$ cat src/rtl/div32.sv
// Iterative restoring divider for DIV/DIVU: one quotient bit per clock, fixed 34-cycle latency.
// Operands are latched on start; q/r are registered and hold until the next result.
module div32 #(
    parameter int DATA_SIZE = 32
) (
    input  logic                 clk,
    input  logic                 rst,
    input  logic                 start,
    input  logic                 sign,
    input  logic [DATA_SIZE-1:0] a,
    input  logic [DATA_SIZE-1:0] b,
    output logic [DATA_SIZE-1:0] q,
    output logic [DATA_SIZE-1:0] r,
    output logic                 busy,
    output logic                 done
);

    localparam int                   CNT_W    = $clog2(DATA_SIZE);
    localparam logic [CNT_W-1:0]     CNT_LAST = CNT_W'(DATA_SIZE - 1);
    localparam logic [CNT_W-1:0]     CNT_ONE  = {{(CNT_W-1){1'b0}}, 1'b1};
    localparam logic [DATA_SIZE-1:0] ZERO_W   = {DATA_SIZE{1'b0}};
    localparam logic [DATA_SIZE-1:0] ONES_W   = {DATA_SIZE{1'b1}};
    localparam logic [DATA_SIZE-1:0] ONE_W    = {{(DATA_SIZE-1){1'b0}}, 1'b1};

    typedef enum logic [1:0] {
        S_IDLE = 2'd0,
        S_PREP = 2'd1,
        S_ITER = 2'd2,
        S_FIX  = 2'd3
    } state_t;

    function automatic logic [DATA_SIZE-1:0] neg_w(input logic [DATA_SIZE-1:0] x);
        return (~x) + ONE_W;
    endfunction

    // The most negative value maps onto itself, which reads correctly as an unsigned magnitude.
    function automatic logic [DATA_SIZE-1:0] abs_w(input logic [DATA_SIZE-1:0] x);
        return x[DATA_SIZE-1] ? neg_w(x) : x;
    endfunction

    state_t               state_q, state_d;
    logic [DATA_SIZE-1:0] a_q, a_d;
    logic [DATA_SIZE-1:0] b_q, b_d;
    logic                 sign_q, sign_d;
    logic [DATA_SIZE-1:0] divisor_q, divisor_d;
    logic [DATA_SIZE-1:0] dshift_q, dshift_d;
    logic [DATA_SIZE-1:0] rem_q, rem_d;
    logic [DATA_SIZE-1:0] quo_q, quo_d;
    logic [CNT_W-1:0]     cnt_q, cnt_d;
    logic                 qneg_q, qneg_d;
    logic                 rneg_q, rneg_d;
    logic [DATA_SIZE-1:0] q_q, q_d;
    logic [DATA_SIZE-1:0] r_q, r_d;
    logic                 busy_q, busy_d;
    logic                 done_q, done_d;
    logic [DATA_SIZE:0]   trial_s;

    // A kept remainder is always below the divisor, so its upper (33rd) bit is never needed.
    assign trial_s = {rem_q, dshift_q[DATA_SIZE-1]} - {1'b0, divisor_q};

    // Next-state and datapath update for the IDLE/PREP/ITER/FIX sequence.
    always_comb begin
        state_d   = state_q;
        a_d       = a_q;
        b_d       = b_q;
        sign_d    = sign_q;
        divisor_d = divisor_q;
        dshift_d  = dshift_q;
        rem_d     = rem_q;
        quo_d     = quo_q;
        cnt_d     = cnt_q;
        qneg_d    = qneg_q;
        rneg_d    = rneg_q;
        q_d       = q_q;
        r_d       = r_q;
        busy_d    = busy_q;
        done_d    = 1'b0;
        case (state_q)
            S_IDLE: begin
                if (start) begin
                    a_d     = a;
                    b_d     = b;
                    sign_d  = sign;
                    busy_d  = 1'b1;
                    state_d = S_PREP;
                end else begin
                    state_d = S_IDLE;
                end
            end
            S_PREP: begin
                divisor_d = sign_q ? abs_w(b_q) : b_q;
                dshift_d  = sign_q ? abs_w(a_q) : a_q;
                qneg_d    = sign_q & (a_q[DATA_SIZE-1] ^ b_q[DATA_SIZE-1]);
                rneg_d    = sign_q & a_q[DATA_SIZE-1];
                rem_d     = ZERO_W;
                quo_d     = ZERO_W;
                cnt_d     = {CNT_W{1'b0}};
                state_d   = S_ITER;
            end
            S_ITER: begin
                if (!trial_s[DATA_SIZE]) begin
                    rem_d = trial_s[DATA_SIZE-1:0];
                end else begin
                    rem_d = {rem_q[DATA_SIZE-2:0], dshift_q[DATA_SIZE-1]};
                end
                quo_d    = {quo_q[DATA_SIZE-2:0], ~trial_s[DATA_SIZE]};
                dshift_d = {dshift_q[DATA_SIZE-2:0], 1'b0};
                if (cnt_q == CNT_LAST) begin
                    state_d = S_FIX;
                end else begin
                    cnt_d = cnt_q + CNT_ONE;
                end
            end
            S_FIX: begin
                if (b_q == ZERO_W) begin
                    q_d = ONES_W;
                    r_d = a_q;
                end else begin
                    q_d = qneg_q ? neg_w(quo_q) : quo_q;
                    r_d = rneg_q ? neg_w(rem_q) : rem_q;
                end
                done_d  = 1'b1;
                busy_d  = 1'b0;
                state_d = S_IDLE;
            end
            default: begin
                busy_d  = 1'b0;
                state_d = S_IDLE;
            end
        endcase
    end

    // State and datapath registers; reset discards any in-flight operation.
    always_ff @(posedge clk or negedge rst) begin
        if (!rst) begin
            state_q   <= S_IDLE;
            a_q       <= ZERO_W;
            b_q       <= ZERO_W;
            sign_q    <= 1'b0;
            divisor_q <= ZERO_W;
            dshift_q  <= ZERO_W;
            rem_q     <= ZERO_W;
            quo_q     <= ZERO_W;
            cnt_q     <= {CNT_W{1'b0}};
            qneg_q    <= 1'b0;
            rneg_q    <= 1'b0;
            q_q       <= ZERO_W;
            r_q       <= ZERO_W;
            busy_q    <= 1'b0;
            done_q    <= 1'b0;
        end else begin
            state_q   <= state_d;
            a_q       <= a_d;
            b_q       <= b_d;
            sign_q    <= sign_d;
            divisor_q <= divisor_d;
            dshift_q  <= dshift_d;
            rem_q     <= rem_d;
            quo_q     <= quo_d;
            cnt_q     <= cnt_d;
            qneg_q    <= qneg_d;
            rneg_q    <= rneg_d;
            q_q       <= q_d;
            r_q       <= r_d;
            busy_q    <= busy_d;
            done_q    <= done_d;
        end
    end

    assign q    = q_q;
    assign r    = r_q;
    assign busy = busy_q;
    assign done = done_q;

endmodule

$ cat config.mk
export PLATFORM = ihp-sg13g2
export DESIGN_NAME = div32
export DESIGN_NICKNAME = d
export VERILOG_FILES = /design/src/rtl/div32.sv
export SDC_FILE = /design/constraint.sdc
export NUM_CORES = 1
export LEC_CHECK = 0
export BUFFER_PORTS_ARGS = -buffer_cell sg13g2_buf_2
export CELL_PAD_IN_SITES_DETAIL_PLACEMENT = 1
export CELL_PAD_IN_SITES_GLOBAL_PLACEMENT = 1
export CORE_MARGIN = 22
export CORE_UTILIZATION = 30
export DETAILED_ROUTE_END_ITERATION = 8
export PLACE_DENSITY = 0.65
export SLEW_MARGIN = 10
export SYNTH_ARGS = -nofsm -noshare
export SYNTH_HDL_FRONTEND = slang
export SYNTH_SLANG_ARGS = --single-unit
export TNS_END_PERCENT = 20
$ cat constraint.sdc
create_clock -name clk -period 7.18 [get_ports clk]
set_clock_uncertainty 0.2 [all_clocks]
set_input_delay 0.359 -clock clk [delete_from_list [all_inputs] [get_ports clk]]
set_output_delay 0.359 -clock clk [all_outputs]
set_load 0.02 [all_outputs]
==> qor.csv, run 1 <==
metric,value,unit
status,completed,
final core utilization,33.10,%
Tightest Hold Check Type,in -> reg,
Cell Rows,81,
n_taps,0,
synth-to-layout area growth,9.393,%
Post-Synthesis Cell Area,28550,sq um
Nets,2031,
"area leader, netlist",dfrbpq_1,
Final TNS setup,0,ps
Setup Buffers After CTS,0,
Synth area leaders,"dfrbpq_1 46%, o21ai_1 7.4%, mux2_1 5.0%",
All-Layer GR Usage,6.244,%
DRC Markers,0,
TritonCTS clock tree,done,
top cell type's share of synthesized area,45.99,%
Worst EP arrival,3660,ps
number of nets with antenna violations after routing,0,
fill count,6711,
Crit. End Element,flip-flop,
first-pass GRT wire length,92.09,mm
Mean Syn Cell Area,15.52,sq um
antenna violations before repair,0,
H-Tree Depth,3,
Pleak,3946,nW
antenna cells,0,
I/O Pins,134,
# resized after CTS,0,
GPL Wtd Cong,0.4840,
"commonest non-fill, non-tap cell in the layout",dfrbpq_1,
via count,12350,
max-fanout violation count,0,
fmax,269.6,MHz
Post-Layout Cell Count,1968,
cts bufs inserted,43,
post-synth net total,1908,
Placement Setup Slack,3482,ps
Worst VDD drop,6.187,mV
Max Cap Viol,0,
CP startpoint kind,flip-flop,
Final period util,51.65,%
Skew-Pair Late Insertion Delay,280,ps
Via density,6.274,
most frequent cells in the layout,"268 x dfrbpq_1, 234 x o21ai_1, 171 x buf_1, 164 x nand2_1, 133 x buf_2",
placed cell count,1918,
Final Hold Viols,0,
clk buf depth,3,
gr ovfl total,0,
"Req. time, crit path",7130,ps
Netlist cell types,35,
DRT iter0 DRCs,409,
final worst setup slack,3471,ps
Power Density,254.3,nW/um^2
Tightest Pin Transition,457.2,ps
Starting Density,30.26,%
IO Port Bufs,133,
Die H,352.5,um
Yosys warning count,1,
Core ar.,94350,sq um
CTS root buffer,buf_16,
share of layout cells above drive strength 1,10.16,%
RSZ-0062 raised after global routing,false,
WS Path Type,reg -> reg,
final wirelength,59.89,mm
"FF+latch count, synth",268,
drt pass-1 iters,4,
HPWL after detailed placement,47.81,mm
sequential area share after synthesis,45.99,%
Die Width,352.5,um
WL/cell,30.43,um
CTS Sinks,268,
clock transition at the registers of the reported paths,20,ps
relative slew slack,81.77,%
vias in the first global route,13520,
largest net degree at the start of global routing,9,
Final Setup Violations,0,
Worst Path Max Fanout,8,
Mapped Cells,1840,
pins over their slew limit,0,
minimum clock period,3709,ps
Die ar.,124200,sq um
Post-CTS Hold Buffers,0,
==> worst max-delay path, cell delays in order (launching register included) <==
cell	delay, ps
dfrbpq_1	250
nor2b_1	130
a221oi_1	170
nand4_1	230
a221oi_1	360
a221oi_1	200
o21ai_1	150
nand3_1	130
a221oi_1	240
nor4_1	110
nor3_2	170
a21o_1	110
nand4_1	390
buf_1	250
buf_1	230
mux2_1	170
nand2b_1	90
==> metrics by stage <==
stage               instance area (sq um)  hold WS (ps)  power, mW
floorplan                           28550         62.37      5.746
global placement                    29000         74.32      6.391
detailed placement                  29000         78.12      6.497
CTS                                 31230         3.778      7.999
global route                        31230         7.063      8.456
finish                              31230         46.02      7.941
==> cells in the mapped netlist (all sizes together) <==
cell	number
nand2b	93
dfrbpq	268
nand4	15
xor2	65
a221oi	11
nor2	106
xnor2	91
inv	111
or4	8
nor4	15
nor3	53
or2	7
buf	226
a21o	8
nor2b	35
and2	21
a22oi	52
or3	10
o21ai	234
nand3	22
nand3b	21
and4	1
mux2	79
nand2	164
and3	1
a21oi	123
==> cells by family (layout without fill, tap and decap cells) <==
logic type | Yosys count | after routing | share of synthesized area (%)
buf+inv | 337 | 465 | 9.120
simple gates | 572 | 572 | 17.70
compound gates | 428 | 428 | 14.24
flops | 268 | 268 | 45.99
xor+xnor | 156 | 156 | 7.932
mux | 79 | 79 | 5.021
==> worst paths after layout <==
kind | from | to | slack, ps | cells after the start
setup / recovery | rem_q[8]$_DFFE_PN0P_ | rem_q[8]$_DFFE_PN0P_ | 3470 | 16
hold / removal | b[12] | b_q[12]$_DFFE_PN0P_ | 50 | 3
setup reg to reg | rem_q[8]$_DFFE_PN0P_ | rem_q[8]$_DFFE_PN0P_ | 3470 | 16
hold reg to reg | r[2]$_DFFE_PN0P_ | r[2]$_DFFE_PN0P_ | 80 | 2
max in group asynchronous | rst | q[5]$_DFFE_PN0P_ | 4940 | 8
min in group asynchronous | rst | b_q[2]$_DFFE_PN0P_ | 130 | 1
==> metal layers <==
layer | share of wire [%] | GRT usage, % | vias to the layer above | wire, um
Metal5 | 0 | 0 | - | 0
Metal4 | 0.67 | 0 | 0 | 404
Metal3 | 51 | 11.44 | 84 | 30290
Metal2 | 49 | 13.71 | 5722 | 29190
Metal1 | - | - | 6542 | -
==> sequential cells by signal, indices dropped and copies added (netlist names), 2 cells and up <==
register / cells
divisor_q: 32
a_q: 32
b_q: 32
state_q: 2
cnt_q: 5
q: 32
r: 32
quo_q: 32
dshift_q: 32
rem_q: 32
==> cell type report <==
type / count / area (sq um) / area share, %
flip-flops and latches: 268 / 13130 / 42.04
multi-input cells: 1235 / 12820 / 41.04
repair buffers: 304 / 2448 / 7.837
clock buffers: 49 / 2223 / 7.117
inverters: 111 / 604.2 / 1.935
clock inverters: 1 / 10.89 / 0.03486
==> where the power goes <==
group	internal, mW	switching [mW]
Clock	0.993	0.482
Sequential	2.97	0.478
Combinational	1.32	1.69
Power figures use the tool's default switching activity.
==> inputs of run 2 (changes only) <==
- clock period: 7.18 -> 3.65 ns (I/O delays scaled with it)
==> run 2 against run 1 <==
Cell count up 4.4%. Critical endpoint unchanged. Combinational power up 100%. Worst hold slack better by 37 ps. Routed wire length up 3.9%. First-iteration DRC count down 13%. Sequential power up 96%. Clock power up 97%. Die area unchanged.
==> qor.csv, run 2 (synthesis results as in run 1) <==
metric,value,unit,change
GPL Wtd Cong,0.4872,,was 0.4840
gr ovfl total,0,,unchanged
H-Tree Depth,3,,unchanged
Crit path top cell by count,a221oi_1,,unchanged
most frequent cells in the layout,"268 x dfrbpq_1, 234 x o21ai_1, 187 x buf_1, 164 x nand2_1, 136 x buf_2",,"was 268 x dfrbpq_1, 234 x o21ai_1, 171 x buf_1, 164 x nand2_1, 133 x buf_2"
CP startpoint kind,flip-flop,,unchanged
via count,12730,,was 12350
Starting Density,30.26,%,unchanged
Skew-Pair Late Insertion Delay,270,ps,was 280 ps
Max Cap Viol,0,,unchanged
first-pass GRT wire length,95.04,mm,was 92.09 mm
Final Setup Violations,0,,unchanged
WL/cell,30.28,um,was 30.43 um
final wirelength,62.20,mm,was 59.89 mm
largest net degree at the start of global routing,9,,unchanged
fmax,305.1,MHz,was 269.6 MHz
Crit. End Element,flip-flop,,unchanged
RSZ-0062 raised after global routing,false,,unchanged
Tightest Hold Check Type,reg -> reg,,was in -> reg
"Buf+Inv Stages, Crit Path",2,,unchanged
WS Path Type,reg -> reg,,unchanged
Final Hold Viols,0,,unchanged
"Req. time, crit path",3600,ps,was 7130 ps
relative slew slack,81.63,%,was 81.77%
Tightest Pin Transition,460.5,ps,was 457.2 ps
Cell Rows,81,,unchanged
Worst path top cell family by delay,compound AO/OA/AOI/OAI gates,,was simple AND/OR/NAND/NOR gates
CTS Sinks,268,,unchanged
n_taps,0,,unchanged
antenna cells,0,,unchanged
Die Width,352.5,um,unchanged
DRT iter0 DRCs,354,,was 409
antenna violations before repair,0,,unchanged
Die H,352.5,um,unchanged
IO Port Bufs,133,,unchanged
Core ar.,94350,sq um,unchanged
status,completed,,unchanged
HPWL after detailed placement,48.78,mm,was 47.81 mm
clk buf depth,3,,unchanged
All-Layer GR Usage,6.449,%,was 6.244%
Placement Setup Slack,244.5,ps,was 3482 ps
cts bufs inserted,43,,unchanged
Pleak,3899,nW,was 3946 nW
drt pass-1 iters,4,,unchanged
"Cell Chain, Critical Path",nor2b_1 -> a221oi_1 -> nand4_1 -> a221oi_1 -> a221oi_1 -> o21ai_1 -> nand3_1 -> a221oi_1 -> nor4_1 -> nor3_2 -> a21o_1 -> nand4_1 -> buf_4 -> buf_1 -> mux2_1 -> nand2b_1,,was nor2b_1 -> a221oi_1 -> nand4_1 -> a221oi_1 -> a221oi_1 -> o21ai_1 -> nand3_1 -> a221oi_1 -> nor4_1 -> nor3_2 -> a21o_1 -> nand4_1 -> buf_1 -> buf_1 -> mux2_1 -> nand2b_1
share of layout cells above drive strength 1,9.981,%,was 10.16%
minimum clock period,3277,ps,was 3709 ps
pins over their slew limit,0,,unchanged
Via density,6.200,,was 6.274
TritonCTS clock tree,done,,unchanged
CP max stage cell,a221oi_1,,was nand4_1
I/O Pins,134,,unchanged
final hold slack,83.22,ps,was 46.02 ps
clock transition at the registers of the reported paths,30,ps,was 20 ps
CTS root buffer,buf_16,,unchanged
"commonest non-fill, non-tap cell in the layout",dfrbpq_1,,unchanged
Final TNS setup,0,ps,unchanged
max-fanout violation count,0,,unchanged
final worst setup slack,372.7,ps,was 3471 ps
CP max stage delay,370,ps,was 390 ps
number of nets with antenna violations after routing,0,,unchanged
vias in the first global route,13750,,was 13520
Power Density,484.8,nW/um^2,was 254.3 nW/um^2
Worst EP arrival,3230,ps,was 3660 ps
synth-to-layout area growth,13.75,%,was 9.393%
Worst Path Max Fanout,8,,unchanged
Die ar.,124200,sq um,unchanged
DRC Markers,0,,unchanged
fill count,6592,,was 6711
Final period util,89.79,%,was 51.65%
Worst VDD drop,11.13,mV,was 6.187 mV
Nets,2117,,was 2031
[run 2: tightest hold or removal path: stages, from the launching register on]
cell and delay [ps]:
dfrbpq_1 170, nand2_1 30, o21ai_1 40
[run 2: area by class of cell]
cell class | count | area [sq um] | area share, %
Inverter | 111 | 604.2 | 1.861
Multi-Input combinational cell | 1235 | 12820 | 39.47
Clock inverter | 1 | 10.89 | 0.03352
Clock buffer | 49 | 2223 | 6.844
Sequential cell | 268 | 13130 | 40.43
Timing Repair Buffer | 390 | 3690 | 11.36
[run 2: report_power, final]
part	internal, mW	total (mW)	switching (mW)
Combinational	2.68	6.08	3.41
Sequential	5.84	6.75	0.905
Clock	1.95	2.91	0.956
Total	10.5	15.7	5.27
[run 2: layer usage]
metal	wire length [um]	track usage, %	up-vias
Metal4	525	0.02058	0
Metal3	31420	11.81	89
Metal5	0	0	-
Metal2	30250	14.15	5916
Metal1	-	-	6729
[run 2: final timing paths]
kind / to / slack, ps / start / cells after the start
max in group asynchronous: quo_q[10]$_DFFE_PN0P_ / 2230 / rst / 5
setup reg to reg: rem_q[8]$_DFFE_PN0P_ / 370 / divisor_q[9]$_DFFE_PN0P_ / 16
setup / recovery: rem_q[8]$_DFFE_PN0P_ / 370 / divisor_q[9]$_DFFE_PN0P_ / 16
hold reg to reg: r[11]$_DFFE_PN0P_ / 80 / r[11]$_DFFE_PN0P_ / 2
min in group asynchronous: b_q[3]$_DFFE_PN0P_ / 160 / rst / 2
hold / removal: r[11]$_DFFE_PN0P_ / 80 / r[11]$_DFFE_PN0P_ / 2
[run 2: timing repair]
item,in CTS,in global routing
hold buffers,65,0
endpoints found under the hold margin,65,0
resized for setup,0,0
endpoints found under the setup margin,0,15
setup buffers,0,1
[run 2: per-stage QoR]
stage          power, mW  utilization (%)  cells  area (sq um)
2_1_floorplan      11.30                -   1840         28550
3_3_place_gp       12.64            30.90   1938         29160
3_5_place_dp       12.85            30.90   1938         29160
4_1_cts            15.86            34.39   2053         32450
5_1_grt            16.79            34.42   2054         32470
6_report           15.74            34.42   2054         32470
==> inputs of run 3 (changes only) <==
- CELL_PAD_IN_SITES_DETAIL_PLACEMENT: 1 -> 0
- CELL_PAD_IN_SITES_GLOBAL_PLACEMENT: 1 -> 2
- PLACE_DENSITY: 0.65 -> 0.74
==> run 3 against run 2 <==
Worst setup slack improved by 40 ps. Non-clock buffer count down 6. Sequential power hardly changed. Critical endpoint unchanged. Highest routed layer unchanged.
==> qor.csv, run 3 (synthesis results as in run 1) <==
metric,value,unit,change
status,completed,,unchanged
number of nets with antenna violations after routing,0,,unchanged
Core ar.,94350,sq um,unchanged
Die Width,352.5,um,unchanged
relative slew slack,86.65,%,was 81.63%
Pleak,4069,nW,was 3899 nW
WS Path Type,reg -> reg,,unchanged
antenna violations before repair,0,,unchanged
Switching Share,32.86,%,was 33.46%
clk buf depth,3,,unchanged
Worst VDD drop,16.26,mV,was 11.13 mV
DRC Markers,0,,unchanged
TritonCTS clock tree,done,,unchanged
CTS Sinks,268,,unchanged
area taken by multi-input logic gates,12820,sq um,unchanged
clock power share,18.6,%,was 18.5%
Crit. End Element,flip-flop,,unchanged
GPL Wtd Cong,0.4904,,was 0.4872
RSZ-0062 raised after global routing,false,,unchanged
n_taps,0,,unchanged
Cell Rows,81,,unchanged
synth-to-layout area growth,13.68,%,was 13.75%
Max Cap Viol,0,,unchanged
Starting Density,30.26,%,unchanged
drt pass-1 iters,4,,unchanged
Via density,6.106,,was 6.200
largest net degree at the start of global routing,9,,unchanged
Worst Path Max Fanout,7,,was 8
Nets,2111,,was 2117
Final Hold Viols,0,,unchanged
H-Tree Depth,3,,unchanged
via count,12510,,was 12730
"Req. time, crit path",3600,ps,about the same
fmax,308.9,MHz,was 305.1 MHz
CP startpoint kind,flip-flop,,unchanged
final wirelength,58.40,mm,was 62.20 mm
IO Port Bufs,133,,unchanged
Die H,352.5,um,unchanged
HPWL after detailed placement,46.36,mm,was 48.78 mm
sequential fraction of design power,43.1,%,was 42.9%
All-Layer GR Usage,6.145,%,was 6.449%
max-fanout violation count,0,,unchanged
I/O Pins,134,,unchanged
Final period util,88.69,%,was 89.79%
pins over their slew limit,0,,unchanged
Die ar.,124200,sq um,unchanged
gr ovfl total,0,,unchanged
antenna cells,0,,unchanged
vias in the first global route,13250,,was 13750
DRT iter0 DRCs,427,,was 354
"commonest non-fill, non-tap cell in the layout",dfrbpq_1,,unchanged
WL/cell,28.51,um,was 30.28 um
share of layout cells above drive strength 1,10.11,%,was 9.981%
Power Density,480.6,nW/um^2,was 484.8 nW/um^2
Tightest Hold Check Type,reg -> reg,,unchanged
Final Setup Violations,0,,unchanged
most frequent cells in the layout,"268 x dfrbpq_1, 234 x o21ai_1, 179 x buf_1, 164 x nand2_1, 136 x buf_2",,"was 268 x dfrbpq_1, 234 x o21ai_1, 187 x buf_1, 164 x nand2_1, 136 x buf_2"
placed cell count,1933,,was 1938
first-pass GRT wire length,90.21,mm,was 95.04 mm
fill count,6059,,was 6592
Skew-Pair Late Insertion Delay,280,ps,was 270 ps
Final TNS setup,0,ps,unchanged
Worst EP arrival,3190,ps,was 3230 ps
Reg area,13130,sq um,unchanged
Tightest Pin Transition,334.8,ps,was 460.5 ps
Gate power share,38.3,%,was 38.6%
CTS root buffer,buf_16,,unchanged
clock transition at the registers of the reported paths,20,ps,was 30 ps
Setup Buffers After CTS,0,,unchanged
Post-Layout Cell Count,2048,,was 2054
Internal Dissipation,10.47,mW,about the same
net switching power,5.125,mW,was 5.269 mW
cts bufs inserted,43,,unchanged
minimum clock period,3237,ps,was 3277 ps
[run 3: metal layers]
metal | global-route usage [%] | wire length, um
Metal2 | 13.77 | 29140
Metal3 | 11.03 | 28550
Metal4 | 0 | 705
Metal5 | 0 | 0
[run 3: area by class of cell]
class	count	share of cell area (%)
clock buffers	49	6.849
clock inverters	1	0.03354
inverters	111	1.862
multi-input cells	1235	39.49
flip-flops and latches	268	40.45
repair buffers	384	11.31
[run 3: worst paths after layout]
kind | from | end | slack, ps | cells after the start
setup / recovery | divisor_q[9]$_DFFE_PN0P_ | rem_q[8]$_DFFE_PN0P_ | 410 | 16
hold / removal | r[18]$_DFFE_PN0P_ | r[18]$_DFFE_PN0P_ | 80 | 2
setup reg to reg | divisor_q[9]$_DFFE_PN0P_ | rem_q[8]$_DFFE_PN0P_ | 410 | 16
hold reg to reg | r[18]$_DFFE_PN0P_ | r[18]$_DFFE_PN0P_ | 80 | 2
max in group asynchronous | rst | b_q[18]$_DFFE_PN0P_ | 2220 | 6
min in group asynchronous | rst | rem_q[22]$_DFFE_PN0P_ | 130 | 2
[run 3: power groups by stage]
stage,combinational [mW],sequential (mW),clock (mW)
after floorplan,4.98,6.33,0
final,5.97,6.72,2.90
after global routing,6.69,6.89,3.06
after CTS,6.01,6.75,2.94
after detailed placement,5.95,6.77,0
after global placement,5.90,6.75,0
[run 3: through the flow]
stage          hold WS, ps  setup WS, ps  cell area (sq um)  power [mW]  utilization [%]
6_report             81.61         413.0              32450       15.60            34.40
5_1_grt              100.1         39.55              32450       16.64            34.40
4_1_cts              84.00         358.3              32450       15.70            34.40
3_5_place_dp         76.29         334.2              29160       12.72            30.90
3_3_place_gp         72.84         397.9              29160       12.65            30.90
2_1_floorplan        62.37          1024              28550       11.30                -
[run 3: repair_timing]
action                                  CTS  global route
endpoints found under the hold margin    65             0
resized for setup                         0             0
endpoints found under the setup margin    0             0
hold buffers                             65             0
[run 3: critical path: stages, from the launching register on]
cell,delay [ps]
dfrbpq_1,240
nor2b_1,100
a221oi_1,170
nand4_1,230
a221oi_1,340
a221oi_1,190
o21ai_1,160
nand3_1,130
a221oi_1,240
nor4_1,120
nor3_2,170
a21o_1,120
nand4_1,160
buf_4,150
buf_1,170
mux2_1,160
nand2b_1,80
